[config.mk]
export PLATFORM = ihp-sg13g2
export DESIGN_NAME = uart_tx
export DESIGN_NICKNAME = d
export VERILOG_FILES = /design/src/rtl/uart_pkg.sv /design/src/rtl/uart_bit_timer.sv /design/src/rtl/uart_tx.sv
export SDC_FILE = /design/constraint.sdc
export NUM_CORES = 1
export LEC_CHECK = 0
export ABC_AREA = 0
export BUFFER_PORTS_ARGS = -buffer_cell sg13g2_buf_2
export CORE_MARGIN = 22
export CORE_UTILIZATION = 29
export DETAILED_ROUTE_END_ITERATION = 16
export MAX_ROUTING_LAYER = Metal4
export SLEW_MARGIN = 20
export SYNTH_ARGS = -nofsm -noshare
export SYNTH_HDL_FRONTEND = slang
export SYNTH_SLANG_ARGS = --single-unit
[constraint.sdc]
create_clock -name clk -period 1.17 [get_ports clk]
set_clock_uncertainty 0.1 [all_clocks]
set_input_delay 0.0585 -clock clk [delete_from_list [all_inputs] [get_ports clk]]
set_output_delay 0.0585 -clock clk [all_outputs]
set_load 0.05 [all_outputs]
[src/rtl/uart_pkg.sv]
// Shared UART definitions used by the transmit path (and reusable by the
// receive path): parity selection, baud divisor rounding and the one-hot
// transmitter state encoding.
package uart_pkg;

   typedef enum logic [1:0] {
      PARITY_NONE = 2'd0,
      PARITY_ODD  = 2'd1,
      PARITY_EVEN = 2'd2
   } parity_t;

   // One-hot transmitter states.
   typedef enum logic [4:0] {
      S_IDLE   = 5'b00001,
      S_START  = 5'b00010,
      S_DATA   = 5'b00100,
      S_PARITY = 5'b01000,
      S_STOP   = 5'b10000
   } tx_state_e;

   // Clocks per line bit, rounded to nearest so RX and TX agree exactly.
   function automatic int clks_per_bit(input int clk_freq, input int baud_rate);
      return (clk_freq + baud_rate / 2) / baud_rate;
   endfunction

endpackage

[src/rtl/uart_bit_timer.sv]
// Restartable bit-period down-counter.
//   clk       : system clock
//   n_rst     : asynchronous active-low reset
//   i_start   : load the counter with CLKS_PER_BIT (restart a bit period)
//   o_bit_end : high during the last clock of a bit period
module uart_bit_timer #(
   parameter int CLKS_PER_BIT = 434
) (
   input  logic clk,
   input  logic n_rst,
   input  logic i_start,
   output logic o_bit_end
);

   localparam int CNT_W = $clog2(CLKS_PER_BIT + 1);

   logic [CNT_W-1:0] cnt_q, cnt_d;

   always_comb begin
      cnt_d = cnt_q;
      if (i_start) begin
         cnt_d = CNT_W'(CLKS_PER_BIT);
      end else if (cnt_q != '0) begin
         cnt_d = cnt_q - CNT_W'(1);
      end
   end

   always_ff @(posedge clk or negedge n_rst) begin
      if (!n_rst) begin
         cnt_q <= '0;
      end else begin
         cnt_q <= cnt_d;
      end
   end

   // Loading CLKS_PER_BIT and ending at 1 gives exactly CLKS_PER_BIT clocks
   // per period when restarted on the end pulse.
   assign o_bit_end = (cnt_q == CNT_W'(1));

endmodule

[src/rtl/uart_tx.sv]
// UART transmitter: start bit, DATA_BITS data bits LSB first, optional
// parity bit, STOP_BITS stop bits. One word in flight, valid/ready accept.
//   clk          : system clock
//   n_rst        : asynchronous active-low reset
//   i_data_valid : client offers a word
//   i_data       : word, sampled on the accept cycle only
//   o_ready      : block is idle and can accept a word
//   o_tx         : registered serial line, idle high
module uart_tx
   import uart_pkg::*;
#(
   parameter int CLK_FREQ  = 50000000,
   parameter int BAUD_RATE = 115200,
   parameter int DATA_BITS = 8,
   parameter int STOP_BITS = 1,
   parameter int PARITY    = 0
) (
   input  logic                 clk,
   input  logic                 n_rst,
   input  logic                 i_data_valid,
   input  logic [DATA_BITS-1:0] i_data,
   output logic                 o_ready,
   output logic                 o_tx
);

   localparam int CPB    = clks_per_bit(CLK_FREQ, BAUD_RATE);
   localparam int BCNT_W = $clog2(DATA_BITS + 1);

   if (PARITY < 0 || PARITY > 2) begin : g_bad_parity
      $error("uart_tx: PARITY must be 0, 1 or 2");
   end
   if (STOP_BITS != 1 && STOP_BITS != 2) begin : g_bad_stop
      $error("uart_tx: STOP_BITS must be 1 or 2");
   end
   if (DATA_BITS < 5 || DATA_BITS > 9) begin : g_bad_data
      $error("uart_tx: DATA_BITS must be in 5..9");
   end

   tx_state_e            state_q, state_d;
   logic [DATA_BITS-1:0] shift_q, shift_d;
   logic                 par_q, par_d;
   logic [BCNT_W-1:0]    bit_cnt_q, bit_cnt_d;
   logic                 tx_q, tx_d;
   logic                 accept;
   logic                 bit_end;
   logic                 timer_start;

   uart_bit_timer #(
      .CLKS_PER_BIT(CPB)
   ) u_bit_timer (
      .clk      (clk),
      .n_rst    (n_rst),
      .i_start  (timer_start),
      .o_bit_end(bit_end)
   );

   // State register
   always_ff @(posedge clk or negedge n_rst) begin
      if (!n_rst) begin
         state_q   <= S_IDLE;
         shift_q   <= '0;
         par_q     <= 1'b0;
         bit_cnt_q <= '0;
         tx_q      <= 1'b1;
      end else begin
         state_q   <= state_d;
         shift_q   <= shift_d;
         par_q     <= par_d;
         bit_cnt_q <= bit_cnt_d;
         tx_q      <= tx_d;
      end
   end

   // Next-state logic. bit_cnt counts data bits in DATA and stop bits in STOP.
   always_comb begin
      state_d     = state_q;
      shift_d     = shift_q;
      par_d       = par_q;
      bit_cnt_d   = bit_cnt_q;
      accept      = i_data_valid && (state_q == S_IDLE);
      unique case (state_q)
         S_IDLE: begin
            if (accept) begin
               shift_d   = i_data;
               par_d     = (PARITY == int'(PARITY_EVEN)) ? ^i_data : ~^i_data;
               bit_cnt_d = '0;
               state_d   = S_START;
            end
         end
         S_START: begin
            if (bit_end) begin
               bit_cnt_d = '0;
               state_d   = S_DATA;
            end
         end
         S_DATA: begin
            if (bit_end) begin
               shift_d = shift_q >> 1;
               if (bit_cnt_q == BCNT_W'(DATA_BITS - 1)) begin
                  bit_cnt_d = '0;
                  state_d   = (PARITY != int'(PARITY_NONE)) ? S_PARITY : S_STOP;
               end else begin
                  bit_cnt_d = bit_cnt_q + BCNT_W'(1);
               end
            end
         end
         S_PARITY: begin
            if (bit_end) begin
               bit_cnt_d = '0;
               state_d   = S_STOP;
            end
         end
         S_STOP: begin
            if (bit_end) begin
               if (bit_cnt_q == BCNT_W'(STOP_BITS - 1)) begin
                  bit_cnt_d = '0;
                  state_d   = S_IDLE;
               end else begin
                  bit_cnt_d = bit_cnt_q + BCNT_W'(1);
               end
            end
         end
         default: begin
            state_d = S_IDLE;
         end
      endcase
      // Restart the period on accept and on every bit end except the last.
      timer_start = accept || (bit_end && (state_d != S_IDLE));
   end

   // Output logic. The line level is registered from the current state, so
   // o_tx trails the state by one clock while o_ready follows it directly.
   always_comb begin
      tx_d    = 1'b1;
      o_ready = (state_q == S_IDLE);
      unique case (state_q)
         S_IDLE:   tx_d = 1'b1;
         S_START:  tx_d = 1'b0;
         S_DATA:   tx_d = shift_q[0];
         S_PARITY: tx_d = par_q;
         S_STOP:   tx_d = 1'b1;
         default:  tx_d = 1'b1;
      endcase
   end

   assign o_tx = tx_q;

endmodule
; Yosys cells after proc, flatten, opt, wreduce, memory -nomap -nowiden
; Index checks and enable logic that the tools add are counted.
[op_classes]
eq_ne = 12
add_sub_neg = 2
reduce_logical = 13
muxes = 21
[ops]
columns = operator, n
row1 = 2-to-1 mux 5 bit, 7
row2 = one-hot mux 5 bit (5 select lines), 1
row3 = 2-to-1 mux 4 bit, 6
row4 = 2-to-1 mux 9 bit, 2
row5 = 2-to-1 mux 8 bit, 2
row6 = one-hot mux 4 bit (4 select lines), 1
row7 = one-hot mux 8 bit (2 select lines), 1
row8 = equality test 9 x 1 -> 1 bit (second input constant), 1
row9 = nonzero test 9 bit, 1
row10 = subtractor 9 x 1 -> 9 bit (second input constant), 1
row11 = XNOR reduction 8 bit, 1
row12 = equality test 5 x 1 -> 1 bit (second input constant), 1
row13 = equality test 5 x 2 -> 1 bit (second input constant), 1
row14 = equality test 5 x 3 -> 1 bit (second input constant), 1
row15 = equality test 5 x 4 -> 1 bit (second input constant), 1
row16 = equality test 5 bit (second input constant), 1
row17 = inequality test 5 x 1 -> 1 bit (second input constant), 1
row18 = AND reduction 5 bit, 1
row19 = adder 4 x 1 -> 4 bit (second input constant), 1
row20 = equality test 4 x 3 -> 1 bit (second input constant), 1
row21 = zero test 4 bit, 1
row22 = inequality test 2 x 1 -> 1 bit (second input constant), 2
row23 = inequality test 2 bit (second input constant), 2
row24 = nonzero test 2 bit, 2
row25 = other kinds (7), 8
[word_totals]
reg_bits = 28
out_inout_bits = 2
input_bits = 11

; Depth between registers and ports, before layout
; Gate-level depths: netlist of run 1.
[logic_depth]
word_depth = 8
depth_mapped = 8
ltp_nobuf = 6

; Cells and area by module
; From an unflattened synthesis of run 1, not the netlist that was laid out.
[unflattened]
hier_cells = 204
area_unflattened_um2 = 3167.9
[modules_own_cells]
columns = module, area_per_inst_um2, cells_each, n_inst, seq_area_each_um2
row1 = uart_tx, 2356.8, 160, 1, 930.8
row2 = uart_bit_timer, 811.0, 44, 1, 440.9

; Worst setup path after synthesis of run 1
; OpenSTA, ideal clock, no wires.
[synth_timing]
kind = register to register
startpoint = register state_q[1]
endpoint = register shift_q[0]
stages_incl_launch_ff = 8
required_ps = 948
setup_ps = 122
setup_slack_ps = -426
arrival_ps = 1375
cell_sequence = dfrbpq_1 buf_8 or2_1 nor4_2 a21oi_1 o21ai_1 buf_4 mux2_1
[synth_between]
elab_chain_len = 4
elab_cells_between_ends = 8
[synth_rtl]
columns = element, line
row1 = start: declaration, uart_tx.sv:39  ; tx_state_e state_q, state_d;
row2 = start signal: assignment, uart_tx.sv:66  ; state_q <= state_d;
row3 = equality test 5 x 1 -> 1 bit *, n/a
row4 = named net o_ready, uart_tx.sv:22  ; output logic o_ready,
row5 = logical AND 1 bit, uart_tx.sv:80  ; accept = i_data_valid && (state_q == S_IDLE);
row6 = inequality test 2 x 1 -> 1 bit (no line), n/a
row7 = AND reduction 3 bit (no line), n/a
row8 = end signal: assignment, uart_tx.sv:67  ; shift_q <= shift_d;
row9 = end: declaration, uart_tx.sv:40  ; logic [DATA_BITS-1:0] shift_q, shift_d;
; Mark *: on every way through the listed nets, which the timed path passes. The rest lies on a longest branch.
; A chain may end at the register's enable or synchronous reset.

; Worst setup path after layout of run 1
[layout_timing]
startpoint = register state_q[3]
endpoint = register bit_cnt_q[2]
[layout_between]
elab_chain_len = 4
elab_cells_between_ends = 14
[layout_rtl]
columns = element, line
row1 = "equality test 5 x 4 -> 1 bit, or another cell as far along", uart_tx.sv:81  ; unique case (state_q)
row2 = OR reduction 2 bit (no line) / logical AND 1 bit (equally long branches), n/a
row3 = inequality test 2 x 1 -> 1 bit (no line) / nonzero test 4 bit (equally long branches), n/a
row4 = AND reduction 5 bit (no line), n/a
row5 = end signal: assignment, uart_tx.sv:69  ; bit_cnt_q <= bit_cnt_d;
row6 = end: declaration, uart_tx.sv:42  ; logic [BCNT_W-1:0] bit_cnt_q, bit_cnt_d;
; Several ways; a longest one is shown, not always the timed one.

==> results of run 1 <==
==> Yosys cell counts (3+ instances only) <==
master / n
or2_1: 3
nand3b_1: 5
nor2b_1: 7
nand3_1: 3
a21oi_1: 9
and2_1: 5
buf_2: 3
mux2_1: 16
nand2_1: 12
a221oi_1: 4
nor2_1: 6
nand2b_1: 8
xnor2_1: 7
o21ai_1: 18
a21o_1: 4
dfrbpq_1: 28
nor3_1: 6
nor4_2: 3
inv_1: 8
==> layer usage <==
metal	share of wire, %	wire length, um	global-route usage (%)	vias up
Metal1	-	-	-	800
Metal2	53	2900	7.77	649
Metal3	47	2570	6.31	19
Metal4	0.83	46	0	0
Metal5	0	0	-	-
==> what timing repair did <==
| item | in CTS | in global routing |
|---|---|---|
| hold endpoints to repair | 1 | 0 |
| resized for setup | 13 | 10 |
| endpoints found under the setup margin | 24 | 26 |
| pin swaps | 2 | 8 |
| setup buffers | 3 | 7 |
| hold buffers | 1 | 0 |
==> critical path, delay by kind of cell (launching register included) <==
| kind | cells | cell delay (ps) |
|---|---|---|
| flops | 1 | 230 |
| buf+inv | 2 | 210 |
| simple gates | 2 | 240 |
| compound gates | 4 | 390 |
==> stage by stage <==
stage / std cells / setup TNS (ps) / setup WS, ps / hold WS, ps
2_1_floorplan: 174 / -5880 / -421 / 46.1
6_report: 257 / -1060 / -115 / -3.27
3_5_place_dp: 238 / -2620 / -174 / 154
3_3_place_gp: 238 / -1750 / -121 / 151
4_1_cts: 250 / -1310 / -101 / 3.37
5_1_grt: 257 / -2810 / -169 / 0.307
==> flip-flops by register name, summed over array words and instances (netlist names) <==
| name | flops |
|---|---|
| o_tx | 1 |
| u_bit_timer.cnt_q | 9 |
| par_q | 1 |
| bit_cnt_q | 4 |
| shift_q | 8 |
| state_q | 5 |
==> worst max path at each step <==
stage | start | to | slack (ps) | cells after the start
floorplan | state_q[1] | shift_q[0] | -420 | 7
global placement | state_q[3] | u_bit_timer.cnt_q[7] | -120 | 7
detailed placement | state_q[3] | bit_cnt_q[2] | -170 | 8
CTS | state_q[3] | shift_q[6] | -100 | 6
global route | state_q[3] | bit_cnt_q[3] | -170 | 8
finish | state_q[3] | bit_cnt_q[2] | -110 | 8
==> cells by family after synthesis <==
| logic type | Yosys count | synth area share (%) |
|---|---|---|
| simple gates | 67 | 22.1 |
| compound gates | 38 | 12.9 |
| buf+inv | 15 | 4.87 |
| flops | 28 | 45.5 |
| mux | 17 | 10.3 |
| xor+xnor | 9 | 4.33 |
==> layout by cell type (no fill, tap or decap) <==
cell,instances
a22oi_1,2
a21oi_1,8
nand3b_1,5
or4_1,1
a221oi_1,4
nor4_2,4
inv_1,8
nor2_1,6
nor4_1,1
o21ai_1,18
or2_1,3
nand2b_2,2
and2_1,5
buf_4,6
buf_1,58
a21o_1,4
nand4_1,1
nor2b_1,5
nor3_1,4
dlygate4sd3_1,1
nor3_2,2
nand3_1,3
a21oi_2,2
nand2_1,10
dfrbpq_1,20
xor2_1,2
xnor2_1,7
mux2_1,16
mux2_2,1
buf_2,21
and4_1,1
buf_8,4
dfrbpq_2,8
nand2b_1,8
nor2b_2,3
and3_2,1
nand2_2,2
==> final cells by class <==
type / instances / area (sq um)
Multi-Input combinational cell: 131 / 1540
Sequential cell: 28 / 1390
Timing Repair Buffer: 82 / 715
Fill cell: 643 / 6220
Inverter: 8 / 43.5
Clock buffer: 8 / 94.3
==> where the power goes <==
group	total [mW]	internal, mW	switching [mW]
Combinational	0.0643	0.0307	0.0335
Sequential	1.25	1.25	0
Clock	0.383	0.187	0.196
Total	1.70	1.47	0.230
==> impl_results.md, run 1 <==
- Sequential-to-total area share from yosys stat: 45.5%
- WS Path Type: register to register
- Max Root-Sink Buffers: 2
- Final Cell Area: ~3800 sq um
- Flops & latches, synth: 28
- Final Critical Period: 1280 ps
- Setup ws final: -115 ps
- GPL Wtd Cong: 0.622
- Leading area contributor after synthesis: dfrbpq_1
- Tcrit/Tclk final: 110%
- R2R depth: 8
- Largest net degree at the start of global routing: 9
- Main area contributors after synthesis: dfrbpq_1 45%, mux2_1 9.6%, o21ai_1 5.4%
- Die height: ~150 um
- Yosys top cell area share: between 40% and 50%
- First-pass GRT wire length: around 8500 um
- Vias in the first global route: 1525
- Max-slew headroom: roughly 91%
- Failing checks: negative hold slack, negative setup slack
- Run status: finished with violations
- Crit end category: register
- Aggregate routed wire length: 5510 um
- Dpl hpwl: 4160 um
- Grt ovf: 0
- Max-fanout violation count: 0
- Die Span X: 146 um
- Syn nets: between 150 and 200
- # diodes: 0
- Share of cells above drive strength 1: 21.8%
- P&R area growth vs syn: 25.4%
- Crit path launch type: register
- Die area: about 21000 sq um
- Core Util, Final: ~38%
- Ys flop type: dfrbpq_1
- Leak: between 400 and 500 nW
- Via count: 1468
- Post-synthesis cell count: approximately 170
- Yosys warnings: 1
- Synthesized cell area: about 3000 sq um
- Total track usage: slightly below 5%
- WHS: -3.27 ps
- Num CTS Buffers: 5
- DR pass1 iterations: 4
- Initial Util: between 30% and 40%
- Largest stage delay on the critical path: ~230 ps
- RSZ-0062 raised after global routing: true
- Drt via density: around 5.7
- Worst-Margin Slew: 222 ps
- Antenna violations before repair: 0
- Latest clock arrival within the worst-skew pair: 200 ps
- Peak supply drop: approximately 0.0046 V
- Starting DRT DRC Count: 42
- Clock sink total: 28
- Slew Limit Fails: 0
- Total power: between 1.5 and 2 mW
- Flop2flop setup slack: -110 ps
- Clock Pin Slew Worst Setup and Hold Paths: roughly 50 ps
- # setup viols final: 20
- Post-route ant nets: 0
- Root buffer cell: buf_4
- Syn_area_per_cell: between 15 and 20 sq um
- TritonCTS clock tree: done
- Reg2reg end: bit_cnt_q[2]
- Nets@finish: 267
- Fmax: ~0.8 GHz
- Tap Count: 0
- # rows: 26
- H-tree levels: 2
- CP max FO: 7
- Cell Pwr Density: roughly 450 nW/um^2
- Arrival time worst endpoint: 1260 ps
- CP required: roughly 1200 ps
- Post-Place Cell Area: ~3500 sq um
- Fin. Hold Viols: 5
- Worst r2r src: state_q[3]
- Crit-path cells: nand2b_2, buf_2, nand3b_1, a221oi_1, buf_2, a21o_1, a21o_1, o21ai_1
- Synth unique cells: 32
- I/O Buffers: 12
- Slowest stage cell, crit path: dfrbpq_2
- Core Area: 10000 sq um
- DRC viols: 0
- # IOs: 13
- Hold crit path type: primary input to async pin
- Wire length per cell: approximately 21 um
- Max Cap Viol: 0
(Power assumes the default switching activity.)
==> inputs of run 2 (changes only) <==
- CELL_PAD_IN_SITES_DETAIL_PLACEMENT: not set -> 1
- CELL_PAD_IN_SITES_GLOBAL_PLACEMENT: not set -> 1
- PLACE_DENSITY_LB_ADDON: not set -> 0.1
==> impl_results.md, run 2 (synthesized netlist as in run 1, its figures left out) <==
- Root buffer cell: buf_4
- Commonest non-fill, non-tap cell in the layout: buf_1
- # setup viols final: 25 (+25%)
- P&R area growth vs syn: 28.2%
- Initial Util: 30.2% (unchanged)
- Largest Register: u_bit_timer.cnt_q
- Latest clock arrival within the worst-skew pair: 200 ps (about the same)
- Max Root-Sink Buffers: 2 (unchanged)
- First-pass GRT wire length: 10600 um (+25%)
- # diodes: 0 (unchanged)
- Clock Pin Slew Worst Setup and Hold Paths: 50 ps (about the same)
- Max reg flops: 9 (unchanged)
- Fin. Hold Viols: 0 (-5)
- Clock sink total: 28 (unchanged)
- GPL Wtd Cong: 0.602 (-3.2%)
- Max-fanout violation count: 0 (unchanged)
- # rows: 26 (unchanged)
- Die area: 21300 sq um (unchanged)
- Die Span X: 146 um (unchanged)
- Cell Count, Final, Fillers Out: 272 (+5.8%)
- DR pass1 iterations: 6 (+2)
- Post-Place Cell Area: 3540 sq um (+1.0%)
- Arrival time worst endpoint: 1270 ps (about the same)
- Max Cap Viol: 0 (unchanged)
- Leak: 376 nW (-7.7%)
- Final Critical Period: 1280 ps (-2.40 ps)
- Aggregate routed wire length: 6560 um (+19%)
- Post-route ant nets: 0 (unchanged)
- DRC viols: 0 (unchanged)
- Setup TNS: -2010 ps (-944 ps)
- H-tree levels: 2 (unchanged)
- Max-slew headroom: 89.7% (-1.5 points)
- Largest net degree at the start of global routing: 9 (unchanged)
- Tap Count: 0 (unchanged)
- # IOs: 13 (unchanged)
- Peak supply drop: 0.00437 V (-5.0%)
- Share of cells above drive strength 1: 19.5% (-2.3 points)
- Core Area: 10000 sq um (unchanged)
- Slew Limit Fails: 0 (unchanged)
- Largest regs: u_bit_timer.cnt_q (9), shift_q (8), state_q (5)
- RSZ-0062 raised after global routing: true
- TritonCTS clock tree: done
- Drt via density: 5.67 (-0.69%)
- Worst hold path depth: 3
- Via count: 1543 (+5.1%)
- Num CTS Buffers: 5 (unchanged)
- CP max FO: 5 (-2)
- WS Path Type: register to register
- Crit end category: register
- Starting DRT DRC Count: 49 (+17%)
- R2R depth: 8 (unchanged)
- Hold crit path type: primary input to register
- Most frequent cells in the layout: 73 x buf_1, 22 x dfrbpq_1, 22 x buf_2
- Failing checks: negative setup slack
- Wire length per cell: 24.1 um (+12%)
- Setup ws final: -112 ps (+2.40 ps)
- Grt ovf: 0 (unchanged)
- FILL cells: 732 (+14%)
- Final Cell Area: 3860 sq um (+2.2%)
- Antenna violations before repair: 0 (unchanged)
- CP required: 1160 ps (about the same)
- Run status: finished with violations
- Dpl hpwl: 5070 um (+22%)
- Cell Pwr Density: 444 nW/um^2 (-1.2%)
- Vias in the first global route: 1705 (+12%)
- I/O Buffers: 12 (unchanged)
- Tcrit/Tclk final: 110% (-0.21 points)
- Worst-Margin Slew: 259 ps (+37.2 ps)
- Die height: 146 um (unchanged)
- Dpl cells: 245 (+2.9%)
- Total track usage: 6.02% (+1.2 points)
- Place WS: -176 ps (-2.00 ps)
- Crit path launch type: register
- Core Util, Final: 38.6% (+0.83 points)
- Nets@finish: 282 (+5.6%)
- Fmax: 0.780 GHz (+0.19%)
- Flop2flop setup slack: -110 ps (about the same)
==> run 2: power by group <==
part / total (mW) / switching [mW] / internal (mW)
registers: 1.25 / 0 / 1.25
logic: 0.0652 / 0.0335 / 0.0317
clock network: 0.400 / 0.213 / 0.187
total: 1.72 / 0.246 / 1.47
==> run 2: worst max-delay path: stages (launching register included) <==
cell	delay, ps
dfrbpq_2	220
nor2b_1	120
buf_2	110
nand2_1	80
buf_1	80
a221oi_1	210
nor2b_1	70
and2_1	90
a21o_1	100
==> run 2: repair_timing <==
| action | in CTS | in global routing |
|---|---|---|
| gates resized for setup | 18 | 2 |
| pin swaps | 6 | 4 |
| setup endpoints to repair | 26 | 27 |
| endpoints found under the hold margin | 1 | 0 |
| setup buffers | 9 | 9 |
| hold buffers | 1 | 0 |
==> run 2: final timing paths <==
| path | to | start |
|---|---|---|
| min reg2reg | par_q | par_q |
| min in group asynchronous | bit_cnt_q[3] | n_rst |
| max in group asynchronous | state_q[2] | n_rst |
| max | bit_cnt_q[3] | state_q[0] |
| min | shift_q[7] | i_data[7] |
| max reg2reg | bit_cnt_q[3] | state_q[0] |
==> run 2: layer usage <==
| layer | up-vias | wire length, um | GRT usage (%) |
|---|---|---|---|
| Metal1 | 829 | - | - |
| Metal2 | 706 | 3920 | 11.4 |
| Metal3 | 8 | 2620 | 6.48 |
| Metal4 | 0 | 26 | 0 |
| Metal5 | - | 0 | - |
==> run 2: layout make-up <==
class	count	area (sq um)	share of cell area, %
Clock buffer	8	94.3	2.44
Timing Repair Buffer	97	809	20.9
Multi-Input combinational cell	131	1530	39.7
Inverter	8	43.5	1.13
Sequential cell	28	1380	35.8
==> run 2: through the flow <==
stage,hold slack (ps),power (mW)
2_1_floorplan,46.1,1.30
3_3_place_gp,170,1.33
3_5_place_dp,175,1.33
4_1_cts,29.1,1.73
5_1_grt,44.1,1.77
6_report,39.1,1.72
==> inputs of run 3 (changes only) <==
- clock period: 1.17 -> 1.36 ns (I/O delays scaled with it)
==> impl_results.md, run 3 (synthesized netlist as in run 1, its figures left out) <==
- Run status: finished, final reports clean
- Root buffer cell: buf_4
- Crit end category: register
- Cell Pwr Density: 391 nW/um^2 (-12%)
- Max-fanout violation count: 0 (unchanged)
- # setup viols final: 0 (-100%)
- Wire length per cell: 26.4 um (+9.7%)
- Starting DRT DRC Count: 48 (-2.0%)
- Clock network fraction of design power: 21.4% (-1.9 points)
- Aggregate routed wire length: 6240 um (-4.8%)
- Max reg flops: 9 (unchanged)
- Setup TNS: 0 ps (+2010 ps)
- # rows: 26 (unchanged)
- Tap Count: 0 (unchanged)
- H-tree levels: 2 (unchanged)
- Fin. Hold Viols: 0 (unchanged)
- DR pass1 iterations: 4 (-2)
- FF+latch area: 1380 sq um (+0.13%)
- Largest regs: u_bit_timer.cnt_q (9), shift_q (8), state_q (5)
- Die Span X: 146 um (unchanged)
- Dpl hpwl: 4640 um (-8.4%)
- Metal2 WL: 3440 um (-12%)
- Antenna violations before repair: 0 (unchanged)
- Max Root-Sink Buffers: 2 (unchanged)
- Max-slew headroom: 91.8% (+2.2 points)
- # IOs: 13 (unchanged)
- Buf/Inv on CP: 2 (unchanged)
- Share of cells above drive strength 1: 24.2% (+4.7 points)
- Via count: 1481 (-4.0%)
- Switching power: 202 uW (-18%)
- Largest net degree at the start of global routing: 9 (unchanged)
- GPL Wtd Cong: 0.614 (+1.9%)
- Initial Util: 30.2% (unchanged)
- Sw frac: 14.0% (-0.37 points)
- # diodes: 0 (unchanged)
- Reg power frac: 74.5% (+1.6 points)
- Combinational share of power: 4.1% (+0.3 points)
- WS Path Type: register to register
- Commonest non-fill, non-tap cell in the layout: buf_1
- Total power: 1.44 mW (-16%)
- Vias in the first global route: 1573 (-7.7%)
- Largest stage delay on the critical path: 210 ps (about the same)
- Final Critical Period: 1330 ps (+43.9 ps)
- Arrival time worst endpoint: 1310 ps (+40 ps)
- DRC viols: 0 (unchanged)
- WP depth: 7 (-1)
- Leak: 392 nW (+4.1%)
- Num CTS Buffers: 5 (unchanged)
- Crit path launch type: register
- P&R area growth vs syn: 22.4%
- Die height: 146 um (unchanged)
- Grt ovf: 0 (unchanged)
- Most frequent cells in the layout: 37 x buf_1, 21 x dfrbpq_1, 18 x o21ai_1
- Metal4 wire length: 68 um (+160%)
- RSZ-0062 raised after global routing: true
- Nets@finish: 249 (-12%)
- Peak supply drop: 0.00220 V (-50%)
- CP required: 1340 ps (+180 ps)
- Crit-path cells: buf_8, or2_1, nor4_2, a21oi_2, o21ai_1, buf_4, mux2_1
- Fmax: 0.754 GHz (-3.3%)
- TritonCTS clock tree: done
- Hold crit path type: primary input to async pin
- Tcrit/Tclk final: 97.5% (-12 points)
- Drt via density: 6.28 (+11%)
- First-pass GRT wire length: 9600 um (-9.9%)
- Total track usage: 5.50% (-0.52 points)
- Max Cap Viol: 0 (unchanged)
- I/O Buffers: 12 (unchanged)
- R2R depth: 7 (-1)
- Worst-Margin Slew: 205 ps (-54.2 ps)
- Multi-input logic area: 1550 sq um (+1.1%)
- Clock Pin Slew Worst Setup and Hold Paths: 60 ps (about the same)
- Clock sink total: 28 (unchanged)
- Core Area: 10000 sq um (unchanged)
- Post-route ant nets: 0 (unchanged)
- Slew Limit Fails: 0 (unchanged)
- P_int: 1.24 mW (-15%)
- Core Util, Final: 36.9% (-1.7 points)
- Slowest stage cell, crit path: dfrbpq_2
- Metal3 Routed Length: 2730 um (+4.4%)
- FILL cells: 714 (-2.5%)
- Largest Register: u_bit_timer.cnt_q
- Die area: 21300 sq um (unchanged)
- CP max FO: 8 (+3)
- Delay-heaviest family, CP: simple AND/OR/NAND/NOR gates
- Latest clock arrival within the worst-skew pair: 200 ps (about the same)
==> run 3: what timing repair did <==
| item | CTS | global route |
|---|---|---|
| setup endpoints to repair | 6 | 22 |
| hold buffers | 1 | 0 |
| resized for setup | 2 | 28 |
| setup buffers | 1 | 14 |
| pin swaps | 1 | 12 |
| hold endpoints to repair | 1 | 0 |
==> run 3: area by class of cell <==
type / instances / share of cell area, %
multi-input cells: 131 / 42.0
flip-flops and latches: 28 / 37.5
repair buffers: 64 / 17.3
clock buffers: 5 / 1.97
inverters: 8 / 1.23
==> run 3: stage by stage <==
stage / hold slack [ps] / setup slack (ps) / cell area [sq um] / std cells
finish: 5.62 / 33.8 / 3690 / 236
global route: 7.60 / -46.6 / 3690 / 236
CTS: 9.30 / 6.81 / 3430 / 222
detailed placement: 175 / -18.1 / 3310 / 215
global placement: 163 / 3.64 / 3310 / 215
floorplan: 51.1 / -232 / 3020 / 174
==> run 3: power groups by stage <==
stage	Sequential (mW)	Clock [mW]	Combinational, mW
4_1_cts	1.07	0.332	0.0575
6_report	1.08	0.309	0.0591
5_1_grt	1.07	0.359	0.0662
2_1_floorplan	1.09	0	0.0240
3_5_place_dp	1.09	0	0.0555
3_3_place_gp	1.09	0	0.0541
==> run 3: metal layers <==
metal	vias up	share of wire, %	track usage (%)
Metal2	713	55	9.79
Metal3	8	44	6.41
Metal1	760	-	-
Metal4	0	1.1	0
Metal5	-	0	-
==> run 3: final timing paths <==
kind / from / to / slack [ps]
max: state_q[2] / shift_q[1] / 30
min: n_rst / u_bit_timer.cnt_q[8] / 6
max reg2reg: state_q[2] / shift_q[1] / 30
min reg2reg: par_q / par_q / 210
max in group asynchronous: n_rst / bit_cnt_q[3] / 890
min in group clk: i_data[7] / shift_q[7] / 50
